[src/rtl/time_counter.sv]
// time_counter: seconds/minutes/hours time-of-day counter advanced by accepted ticks,
// with hold, clear and per-field load; wrap pulses feed the display stage.
module time_counter #(
  parameter int p_sec_max = 60,
  parameter int p_min_max = 60,
  parameter int p_hour_max = 24,
  localparam int lp_sec_w = $clog2(p_sec_max),
  localparam int lp_min_w = $clog2(p_min_max),
  localparam int lp_hour_w = $clog2(p_hour_max),
  localparam int lp_sm_w = (lp_sec_w > lp_min_w) ? lp_sec_w : lp_min_w,
  localparam int lp_val_w = (lp_sm_w > lp_hour_w) ? lp_sm_w : lp_hour_w
)(
  input  logic                 i_clk,
  input  logic                 i_rst,
  input  logic                 i_tick,
  input  logic                 i_stop,
  input  logic                 i_clear,
  input  logic                 i_load,
  input  logic [1:0]           i_field,
  input  logic [lp_val_w-1:0]  i_value,
  output logic [lp_sec_w-1:0]  o_sec,
  output logic [lp_min_w-1:0]  o_min,
  output logic [lp_hour_w-1:0] o_hour,
  output logic                 o_min_tick,
  output logic                 o_hour_tick,
  output logic                 o_day,
  output logic                 o_err,
  output logic                 o_running
);
  typedef enum logic {RUN, HOLD} state_t;
  state_t r_state, w_next;
  logic [lp_sec_w-1:0] r_sec;
  logic [lp_min_w-1:0] r_min;
  logic [lp_hour_w-1:0] r_hour;
  logic r_min_tick, r_hour_tick, r_day, r_err;
  logic w_tick, w_load_ok, w_sec_wrap, w_min_wrap, w_hour_wrap;
  logic [31:0] w_val;
  always_ff @(posedge i_clk or posedge i_rst) begin
    if (i_rst) r_state <= RUN;
    else r_state <= w_next;
  end
  // Range check uses the full zero-extended load value, never a truncated one.
  always_comb begin
    w_next = i_stop ? HOLD : RUN;
    w_val = 32'(i_value);
    w_tick = i_tick && (r_state == RUN) && !i_stop;
    w_load_ok = (i_field == 2'd0) ? (w_val < 32'(p_sec_max)) :
                (i_field == 2'd1) ? (w_val < 32'(p_min_max)) :
                (i_field == 2'd2) ? (w_val < 32'(p_hour_max)) : 1'b0;
    w_sec_wrap = r_sec == lp_sec_w'(p_sec_max - 1);
    w_min_wrap = r_min == lp_min_w'(p_min_max - 1);
    w_hour_wrap = r_hour == lp_hour_w'(p_hour_max - 1);
  end
  always_ff @(posedge i_clk or posedge i_rst) begin
    if (i_rst) begin
      r_sec <= '0;
      r_min <= '0;
      r_hour <= '0;
      r_min_tick <= 1'b0;
      r_hour_tick <= 1'b0;
      r_day <= 1'b0;
      r_err <= 1'b0;
    end else begin
      r_min_tick <= 1'b0;
      r_hour_tick <= 1'b0;
      r_day <= 1'b0;
      r_err <= 1'b0;
      if (i_clear) begin
        r_sec <= '0;
        r_min <= '0;
        r_hour <= '0;
      end else if (i_load) begin
        if (w_load_ok) begin
          if (i_field == 2'd0) r_sec <= lp_sec_w'(i_value);
          if (i_field == 2'd1) r_min <= lp_min_w'(i_value);
          if (i_field == 2'd2) r_hour <= lp_hour_w'(i_value);
        end else r_err <= 1'b1;
      end else if (w_tick) begin
        r_sec <= w_sec_wrap ? '0 : r_sec + 1'b1;
        if (w_sec_wrap) begin
          r_min_tick <= 1'b1;
          r_min <= w_min_wrap ? '0 : r_min + 1'b1;
          if (w_min_wrap) begin
            r_hour_tick <= 1'b1;
            r_hour <= w_hour_wrap ? '0 : r_hour + 1'b1;
            r_day <= w_hour_wrap;
          end
        end
      end
    end
  end
  assign o_sec = r_sec;
  assign o_min = r_min;
  assign o_hour = r_hour;
  assign o_min_tick = r_min_tick;
  assign o_hour_tick = r_hour_tick;
  assign o_day = r_day;
  assign o_err = r_err;
  assign o_running = (r_state == RUN);
endmodule
[config.mk]
export PLATFORM = asap7
export DESIGN_NAME = time_counter
export DESIGN_NICKNAME = d
export VERILOG_FILES = /design/src/rtl/time_counter.sv
export SDC_FILE = /design/constraint.sdc
export NUM_CORES = 1
export LEC_CHECK = 0
export ABC_AREA = 1
export CELL_PAD_IN_SITES_DETAIL_PLACEMENT = 1
export CELL_PAD_IN_SITES_GLOBAL_PLACEMENT = 2
export CORE_MARGIN = 1
export CORE_UTILIZATION = 37
export CORNER = BC
export CTS_BUF_LIST = BUFx4_ASAP7_75t_R
export DETAILED_ROUTE_END_ITERATION = 12
export DONT_BUFFER_PORTS = 1
export GPL_TIMING_DRIVEN = 0
export PLACE_DENSITY_LB_ADDON = 0.1
export SLEW_MARGIN = 25
export SYNTH_ARGS = -nofsm -noshare
export SYNTH_HDL_FRONTEND = slang
export SYNTH_SLANG_ARGS = --single-unit
[constraint.sdc]
# times in ps, capacitances in fF
create_clock -name i_clk -period 170 [get_ports i_clk]
set_input_delay 8.5 -clock i_clk [delete_from_list [all_inputs] [get_ports i_clk]]
set_output_delay 8.5 -clock i_clk [all_outputs]
set_load 2 [all_outputs]
# Word-level counts from Yosys, hierarchy flattened
# Index checks and enable logic that the tools add are counted.
[word_totals]
ff_bits = 22
wordCells = 75
[op_classes]
magnitude_cmp = 2
add_sub_neg = 3
n_bitwise = 1
mux = 42
n_reduce_logical = 10
n_eq_ne = 9
[ops]
columns = ["op", "count"]
rows = [
  ["6-bit 2-to-1 mux", 13],
  ["5-bit 2-to-1 mux", 8],
  ["1-bit 2-to-1 mux", 21],
  ["6-bit by 1-bit adder with 6-bit output (second input constant)", 2],
  ["6-bit == test (second input constant)", 2],
  ["3-bit by 2-bit != test with 1-bit output (second input constant)", 4],
  ["3-bit nonzero test", 3],
  ["6-bit by 5-bit less-than comparator with 1-bit output (second input constant)", 1],
  ["6-bit less-than comparator (second input constant)", 1],
  ["5-bit by 1-bit adder with 5-bit output (second input constant)", 1],
  ["5-bit == test (second input constant)", 1],
  ["5-bit AND reduction", 1],
  ["4-bit AND reduction", 1],
  ["3-bit AND reduction", 1],
  ["2-bit by 1-bit == test with 1-bit output (second input constant)", 1],
  ["2-bit == test (second input constant)", 1],
  ["1-bit logical AND", 2],
  ["2-bit zero test", 1],
  ["1-bit zero test", 1],
  ["1-bit inverter", 1],
]

# Logic depth before layout (Yosys ltp)
# Gate-level depths: netlist of the first run.
[logic_depth]
depth_word = 7
mapped_depth = 9
depth_no_buf = 8

# Worst setup path before layout of the first run
# OpenSTA, ideal clock, no wires.
[synth_timing]
kind = "reg-to-reg"
startpoint = "register r_sec[0], in the netlist o_sec[0]"
endpoint = "register r_hour[0], in the netlist o_hour[0]"
slack_ps = -19.4
arrival_ps = 174.5
path_stages_with_launch = 9
synth_period_minus_slack_ps = 189.4
setup_time_ps = 15.0
path_buffers = 1
cell_sequence = "DFFASRHQNx1 -> NOR2x2 -> AND2x4 -> AOI21x1 -> INVx4 -> NAND2x2 -> BUFx6f -> OAI21x1 -> NAND2x2"
[synth_via]
elab_chain_cells = 3
[synth_rtl]
columns = ["item", "line", "source"]
rows = [
  ["start: declaration", "32", "logic [lp_sec_w-1:0] r_sec;"],
  ["start signal: assignment", "74", "if (i_field == 2'd0) r_sec <= lp_sec_w'(i_value);"],
  ["start signal: assignment", "79", "r_sec <= w_sec_wrap ? '0 : r_sec + 1'b1;"],
  ["6-bit == test", "50", "w_sec_wrap = r_sec == lp_sec_w'(p_sec_max - 1);"],
  ["3-bit nonzero test (no line)", "-", ""],
  ["5-bit AND reduction (no line)", "-", ""],
  ["end signal: assignment", "76", "if (i_field == 2'd2) r_hour <= lp_hour_w'(i_value);"],
  ["end signal: assignment", "85", "r_hour <= w_hour_wrap ? '0 : r_hour + 1'b1;"],
  ["end: declaration", "34", "logic [lp_hour_w-1:0] r_hour;"],
]
# Every way passes these cells.
# A chain may end at the register's enable or synchronous reset.

# Worst setup path in the final report of the first run
[layout_timing]
startpoint = "register r_sec[1], in the netlist o_sec[1]"
endpoint = "register r_min[4], in the netlist o_min[4]"
[layout_via]
elab_chain_cells = 3
[layout_rtl]
columns = ["item", "line", "source"]
rows = [
  ["6-bit == test", "50", ""],
  ["3-bit nonzero test (no line)", "-", ""],
  ["4-bit AND reduction (no line)", "-", ""],
  ["end signal: assignment", "75", "if (i_field == 2'd1) r_min <= lp_min_w'(i_value);"],
  ["end signal: assignment", "82", "r_min <= w_min_wrap ? '0 : r_min + 1'b1;"],
  ["end: declaration", "33", "logic [lp_min_w-1:0] r_min;"],
]
# Every way passes these cells.

==> impl_metrics.tcl, run 1 <==
set metrics [dict create \
    status "finished with violations" \
    violations "hold timing, setup timing" \
    yosys_warnings 1 \
    drv_cap 0 \
    htreeDepth 1 \
    initial_utilization_pct 38.1 \
    cp-start-kind "register" \
    p_sw_share_pct 45.1 \
    power_mw 0.573 \
    coreArea_um2 71.4 \
    layout_common_cells "31 x NAND2x1, 31 x OAI21x1, 23 x INVx1, 23 x BUFx2" \
    rsz0062_at_grt "true" \
    dp_hpwl_um 476 \
    r2r_end "o_min[4]$_DFFE_PP0P_" \
    avgSynthCellArea_um2 0.133 \
    crit_fanout 6 \
    worstPathRequired_ps 197 \
    cp_cell_sequence "NOR2x2 > AND2x4 > AOI21x1 > BUFx3 > NOR3x2 > NAND2x1 > NAND2x2" \
    num_vias 1915 \
    drive_above_1_share_pct 38.1 \
    rows 31 \
    max_slew_margin_pct 56.5 \
    synth_top_area_share_pct 30.7 \
    clock_skew_ps 2.74 \
    die_area_um2 112 \
    min_path_cells 4 \
    antenna_left 0 \
    synth_cells 205 \
    seqPwrFrac_pct 33.1 \
    ys_top_cells_by_area "DFFASRHQNx1 31%, OAI21x1 13%, NAND2x1 10%" \
    crit_type "register to register" \
    synth_top_area_cell "DFFASRHQNx1" \
    grt_pass1_wl_um 994 \
    place_area_um2 29.9 \
    final-hold-violation-count 6 \
    p_switching_mw 0.259 \
    ir_drop_mv 4.13 \
    place_congestion 0.540 \
    cts-root-buf "BUFx4" \
    grt_usage_pct 7.18 \
    final_nets 280 \
    post_drt_wl_per_cell_um 1.89 \
    setup_slack_ps -8.79 \
    clk_latency_ps 41 \
    max_freq_ghz 5.59 \
    power_density_mw_per_mm2 17200 \
    fin_crit_ps 179 \
    yosysUniqueCellTypes 27 \
    pwr-share-clk_pct 19.7 \
    fin_crit_sh_pct 105 \
    grt_overflow 0 \
    fin_area_um2 33.3 \
    p_comb_share_pct 47.2 \
    ys_seq_elements 22 \
    utilization_pct 46.7 \
    grt_pass1_vias 1933 \
    critPathMaxStageDelay_ps 52 \
    first_pass_iters 2 \
    synth-seq-area-share_pct 30.7 \
    clkSinkCount 22 \
    worst_pin_slew_ps 139 \
    ff2ff_setup_slack_ps -9 \
    r2r-start "o_sec[1]$_DFFE_PP0P_" \
    die_w_um 10.6 \
    holdWs_ps -1.09 \
    via_per_inst 5.86 \
    crit_path_end_kind "register" \
    port_buffers 0 \
    wirelength_um 619 \
    use_m4_pct 2.19 \
    hp-start "i_value[0]" \
    p_int_mw 0.314 \
    clkTransAtPathRegs_ps 21 \
    cts_made_buffers 3 \
    use_m2_pct 16.1 \
    die-height_um 10.6 \
    startpoint "o_sec[1]$_DFFE_PP0P_" \
    arrival_ps 206 \
    cts_tree "built" \
    p_leak_nw 17.8 \
    synth_area_um2 27.2 \
    grt.m3_usage_pct 14.9 \
    n_antenna_cell 0 \
    setup_viol 16 \
    grt_start_max_net_pins 23 \
    r2r_cells 7 \
    drt-initial-drc-count 3 \
    clk_path_buf_depth 2 \
    fillers 490 \
    hold_path_end "o_min[0]$_DFFE_PP0P_" \
    cp_slowest_cell "DFFASRHQNx1" \
    drc 0 \
    top_usage_layer "M2" \
    hp-class "input pin to register" \
    area_growth_pct 22.6 \
    num_io_pins 36 \
    maxSlewViolCount 0 \
]
[worst max-delay path: cells and delay by family (launching register included)]
| kind | cells | cell delay, ps |
|---|---|---|
| AO/OA/AOI/OAI | 1 | 13 |
| buffers and inverters | 1 | 21 |
| flip-flops | 1 | 52 |
| AND/OR/NAND/NOR | 5 | 77 |
[cells by family after synthesis]
group | count (synthesis) | share of synthesized area (%)
buf+inv | 40 | 8.63
flops | 22 | 30.7
compound gates | 55 | 22.4
simple gates | 80 | 34.0
other cells | 1 | 0.161
xor+xnor | 7 | 4.13
[layer usage]
| layer | vias up | routed length, um |
|---|---|---|
| M1 | 741 | - |
| M5 | 0 | 18 |
| M2 | 1083 | 253 |
| M7 | - | 0 |
| M3 | 74 | 300 |
| M4 | 17 | 47 |
| M6 | 0 | 0 |
[synth_stat cells]
| master | number |
|---|---|
| AND2x4 | 2 |
| AND3x1 | 2 |
| NOR2x1 | 8 |
| TIEHIx1 | 1 |
| NOR2x2 | 4 |
| OA21x2 | 10 |
| AOI21x1 | 8 |
| AO21x1 | 6 |
| OR2x2 | 1 |
| BUFx4f | 1 |
| DFFASRHQNx1 | 22 |
| INVx2 | 6 |
| BUFx2 | 2 |
| INVx1 | 23 |
| XOR2x2 | 7 |
| NAND2x2 | 15 |
| AND2x2 | 3 |
| NOR3x1 | 5 |
| AND4x1 | 1 |
| OAI21x1 | 31 |
| INVx4 | 3 |
| INVx3 | 2 |
| NAND3x1 | 6 |
| BUFx6f | 1 |
| BUFx3 | 2 |
| NOR3x2 | 1 |
| NAND2x1 | 32 |
[how the worst max path moves through the flow]
stage,endpoint
floorplan,o_hour[0]$_DFFE_PP0P_
global placement,o_hour[0]$_DFFE_PP0P_
detailed placement,o_min[4]$_DFFE_PP0P_
CTS,o_sec[2]$_DFFE_PP0P_
global route,o_hour[3]$_DFFE_PP0P_
finish,o_min[4]$_DFFE_PP0P_
[state kept, by name (all words and copies together) (netlist names)]
signal	flops
o_min	6
o_hour_tick	1
o_sec	6
o_min_tick	1
o_hour	5
o_day	1
r_state	1
o_err	1
[power by group through the flow]
stage,registers [mW],clock network [mW],logic (mW)
3_3_place_gp,0.197,0,0.230
6_report,0.190,0.113,0.270
4_1_cts,0.190,0.115,0.270
5_1_grt,0.192,0.122,0.283
2_1_floorplan,0.194,0,0.213
3_5_place_dp,0.198,0,0.232
[what timing repair did]
item | 4_1_cts | 5_1_grt
gates resized for setup | 4 | 1
hold buffers | 21 | 0
pin swaps | 15 | 8
endpoints found under the hold margin | 41 | 0
setup buffers | 11 | 2
gates cloned | 1 | 0
endpoints found under the setup margin | 16 | 17
[area by class of cell]
cell class | instances | area [um^2] | share of cell area, %
tap | 62 | 1.81 | 5.42
clock inverter | 1 | 0.0729 | 0.219
clock buffer | 3 | 0.306 | 0.918
sequential | 22 | 8.34 | 25.0
inverter | 34 | 1.76 | 5.29
buffer | 6 | 0.583 | 1.75
timing repair buffer | 35 | 2.93 | 8.79
tie | 22 | 0.962 | 2.89
multi-input combinational | 142 | 16.6 | 49.7
[through the flow]
step	TNS (ps)	setup slack, ps	cells
2_1_floorplan	-149	-15.1	226
3_3_place_gp	-332	-29.3	288
3_5_place_dp	-343	-29.7	288
4_1_cts	-116	-9.28	325
5_1_grt	-170	-12.8	327
6_report	-81.6	-8.79	327
No activity file was read; power rests on OpenSTA's default activity.
==> inputs of run 2 (changes only) <==
--- a/config.mk
+++ b/config.mk
@@ -15,7 +15,7 @@
 export DETAILED_ROUTE_END_ITERATION = 12
 export DONT_BUFFER_PORTS = 1
 export GPL_TIMING_DRIVEN = 0
-export PLACE_DENSITY_LB_ADDON = 0.1
+export PLACE_DENSITY_LB_ADDON = 0.25
 export SLEW_MARGIN = 25
 export SYNTH_ARGS = -nofsm -noshare
 export SYNTH_HDL_FRONTEND = slang
==> constraint.sdc (replaced) <==
# times in ps, capacitances in fF
create_clock -name i_clk -period 170 [get_ports i_clk]
set_input_delay 34 -clock i_clk [delete_from_list [all_inputs] [get_ports i_clk]]
set_output_delay 34 -clock i_clk [all_outputs]
set_load 2 [all_outputs]
==> impl_metrics.tcl, run 2 (synthesized netlist as in run 1, its figures left out) <==
set metrics [dict create \
    status "finished with violations" \
    violations "setup timing" \
    die_w_um 10.6 \
    cts_tree "built" \
    cp_common_cell "NAND2x2" \
    clkSinkCount 22 \
    setup_slack_ps -6.93 \
    crit_path_end_kind "register" \
    r2r-start "o_sec[3]$_DFFE_PP0P_" \
    cp-start-kind "register" \
    maxSlewViolCount 0 \
    via_per_inst 5.85 \
    post_drt_wl_per_cell_um 1.84 \
    max_slew_margin_pct 55.5 \
    ff2ff_setup_slack_ps -7 \
    rows 31 \
    crit_type "register to register" \
    clock_skew_ps 1.99 \
    cp_cell_sequence "INVx4 > NAND2x2 > NOR2x2 > AOI21x1 > INVx4 > NAND2x2 > BUFx6f > OAI21x1 > NAND2x2" \
    initial_utilization_pct 38.1 \
    worstPathRequired_ps 198 \
    coreArea_um2 71.4 \
    dp_cells 288 \
    clk_path_buf_depth 2 \
    clkTransAtPathRegs_ps 19 \
    path_buf_inv 3 \
    crit_fanout 5 \
    grt_pass1_vias 1809 \
    cts-root-buf "BUFx4" \
    p_comb_share_pct 46.7 \
    num_io_pins 36 \
    wirelength_um 568 \
    hp-start "i_stop" \
    final-hold-violation-count 0 \
    grt_pass1_wl_um 904 \
    wl_m3_um 259 \
    wl_m4_um 51 \
    arrival_ps 205 \
    cts_made_buffers 3 \
    p_sw_share_pct 44.7 \
    fin_tns_setup_ps -81.4 \
    fin_crit_sh_pct 104 \
    drt-initial-drc-count 20 \
    crit_family "flip-flops" \
    final_nets 262 \
    topRoutingLayerUsed "M5" \
    critPathMaxStageDelay_ps 52 \
    hold_path_end "r_state$_DFF_PP0_" \
    antenna_left 0 \
    drv_cap 0 \
    setup_viol 13 \
    first_pass_iters 2 \
    utilization_pct 44.7 \
    power_density_mw_per_mm2 17200 \
    num_vias 1803 \
    wirelength_m2_um 236 \
    dp_hpwl_um 449 \
    port_buffers 0 \
    die_area_um2 112 \
    ir_drop_mv 3.67 \
    layout_common_cells "31 x NAND2x1, 31 x OAI21x1, 23 x INVx1, 22 x DFFASRHQNx1, 22 x TIEHIx1" \
    grt_usage_pct 6.64 \
    rsz0062_at_grt "true" \
    place_congestion 0.533 \
    fin_area_um2 31.9 \
    clk_latency_ps 40 \
    area_growth_pct 17.5 \
    place_area_um2 29.9 \
    p_switching_mw 0.246 \
    grt_overflow 0 \
    seqPwrFrac_pct 34.3 \
    fin_crit_ps 177 \
    drc 0 \
    p_int_mw 0.304 \
    htreeDepth 1 \
    grt_start_max_net_pins 23 \
    min_path_cells 2 \
    pwr-share-clk_pct 19.0 \
    n_antenna_cell 0 \
    max_freq_ghz 5.65 \
    die-height_um 10.6 \
    r2r_end "o_hour[1]$_DFFE_PP0P_" \
    r2r_cells 9 \
    hp-class "input pin to register" \
    final_cells 308 \
    drive_above_1_share_pct 33.3 \
    post-place-ws_ps -27.3 \
    worst_pin_slew_ps 142 \
    p_leak_nw 16.8 \
    cp_slowest_cell "DFFASRHQNx1" \
]
==> run 2: cell count changes in the layout (fill, tap and decap cells not counted), sizes merged <==
cell / before / now
BUF: 44 / 26
INV: 35 / 34
==> run 2: layout make-up <==
| cell class | count | area, um^2 |
|---|---|---|
| tie | 22 | 0.962 |
| inverter | 34 | 1.76 |
| sequential | 22 | 8.34 |
| fill | 492 | 39.5 |
| clock buffer | 3 | 0.306 |
| timing repair buffer | 17 | 1.60 |
| tap | 62 | 1.81 |
| buffer | 6 | 0.583 |
| multi-input combinational | 142 | 16.6 |
==> run 2: stage by stage <==
stage	hold slack [ps]	total power, mW
6_report	3.36	0.549
5_1_grt	2.69	0.575
4_1_cts	2.89	0.557
3_5_place_dp	24.3	0.429
3_3_place_gp	24.3	0.428
2_1_floorplan	24.0	0.407
==> run 2: worst reg2reg max path, delay by kind of cell (launching register included) <==
family / cells / stage delay [ps]
compound gates: 2 / 30
simple gates: 4 / 46
flops: 1 / 52
buf+inv: 3 / 38
==> run 2: worst max-delay path by stage <==
stage	slack [ps]	start	cells past startpoint	endpoint
finish	-7	o_sec[3]$_DFFE_PP0P_	9	o_hour[1]$_DFFE_PP0P_
global route	-14	o_sec[3]$_DFFE_PP0P_	9	o_min[1]$_DFFE_PP0P_
CTS	-8	o_sec[3]$_DFFE_PP0P_	8	o_min[3]$_DFFE_PP0P_
detailed placement	-27	o_sec[0]$_DFFE_PP0P_	8	o_hour[1]$_DFFE_PP0P_
global placement	-27	o_sec[0]$_DFFE_PP0P_	8	o_hour[0]$_DFFE_PP0P_
floorplan	-15	o_sec[0]$_DFFE_PP0P_	8	o_hour[0]$_DFFE_PP0P_
==> run 2: timing repair <==
action	CTS	global route
endpoints found under the setup margin	16	14
hold buffers	4	0
pin swaps	19	12
gates cloned	1	0
gates resized for setup	5	0
setup buffers	11	1
hold endpoints to repair	3	0
==> run 2: power groups by stage <==
stage | Clock, mW | Sequential (mW) | Combinational, mW
floorplan | 0 | 0.194 | 0.213
global placement | 0 | 0.196 | 0.231
detailed placement | 0 | 0.197 | 0.232
CTS | 0.109 | 0.189 | 0.260
global route | 0.115 | 0.190 | 0.270
finish | 0.104 | 0.188 | 0.257
==> run 2: per-layer routing <==
metal | global-route usage, % | vias up
M1 | - | 704
M2 | 15.2 | 997
M3 | 12.7 | 83
M4 | 2.56 | 19
M5 | 1.86 | 0
M6 | 0 | 0
M7 | 0 | -
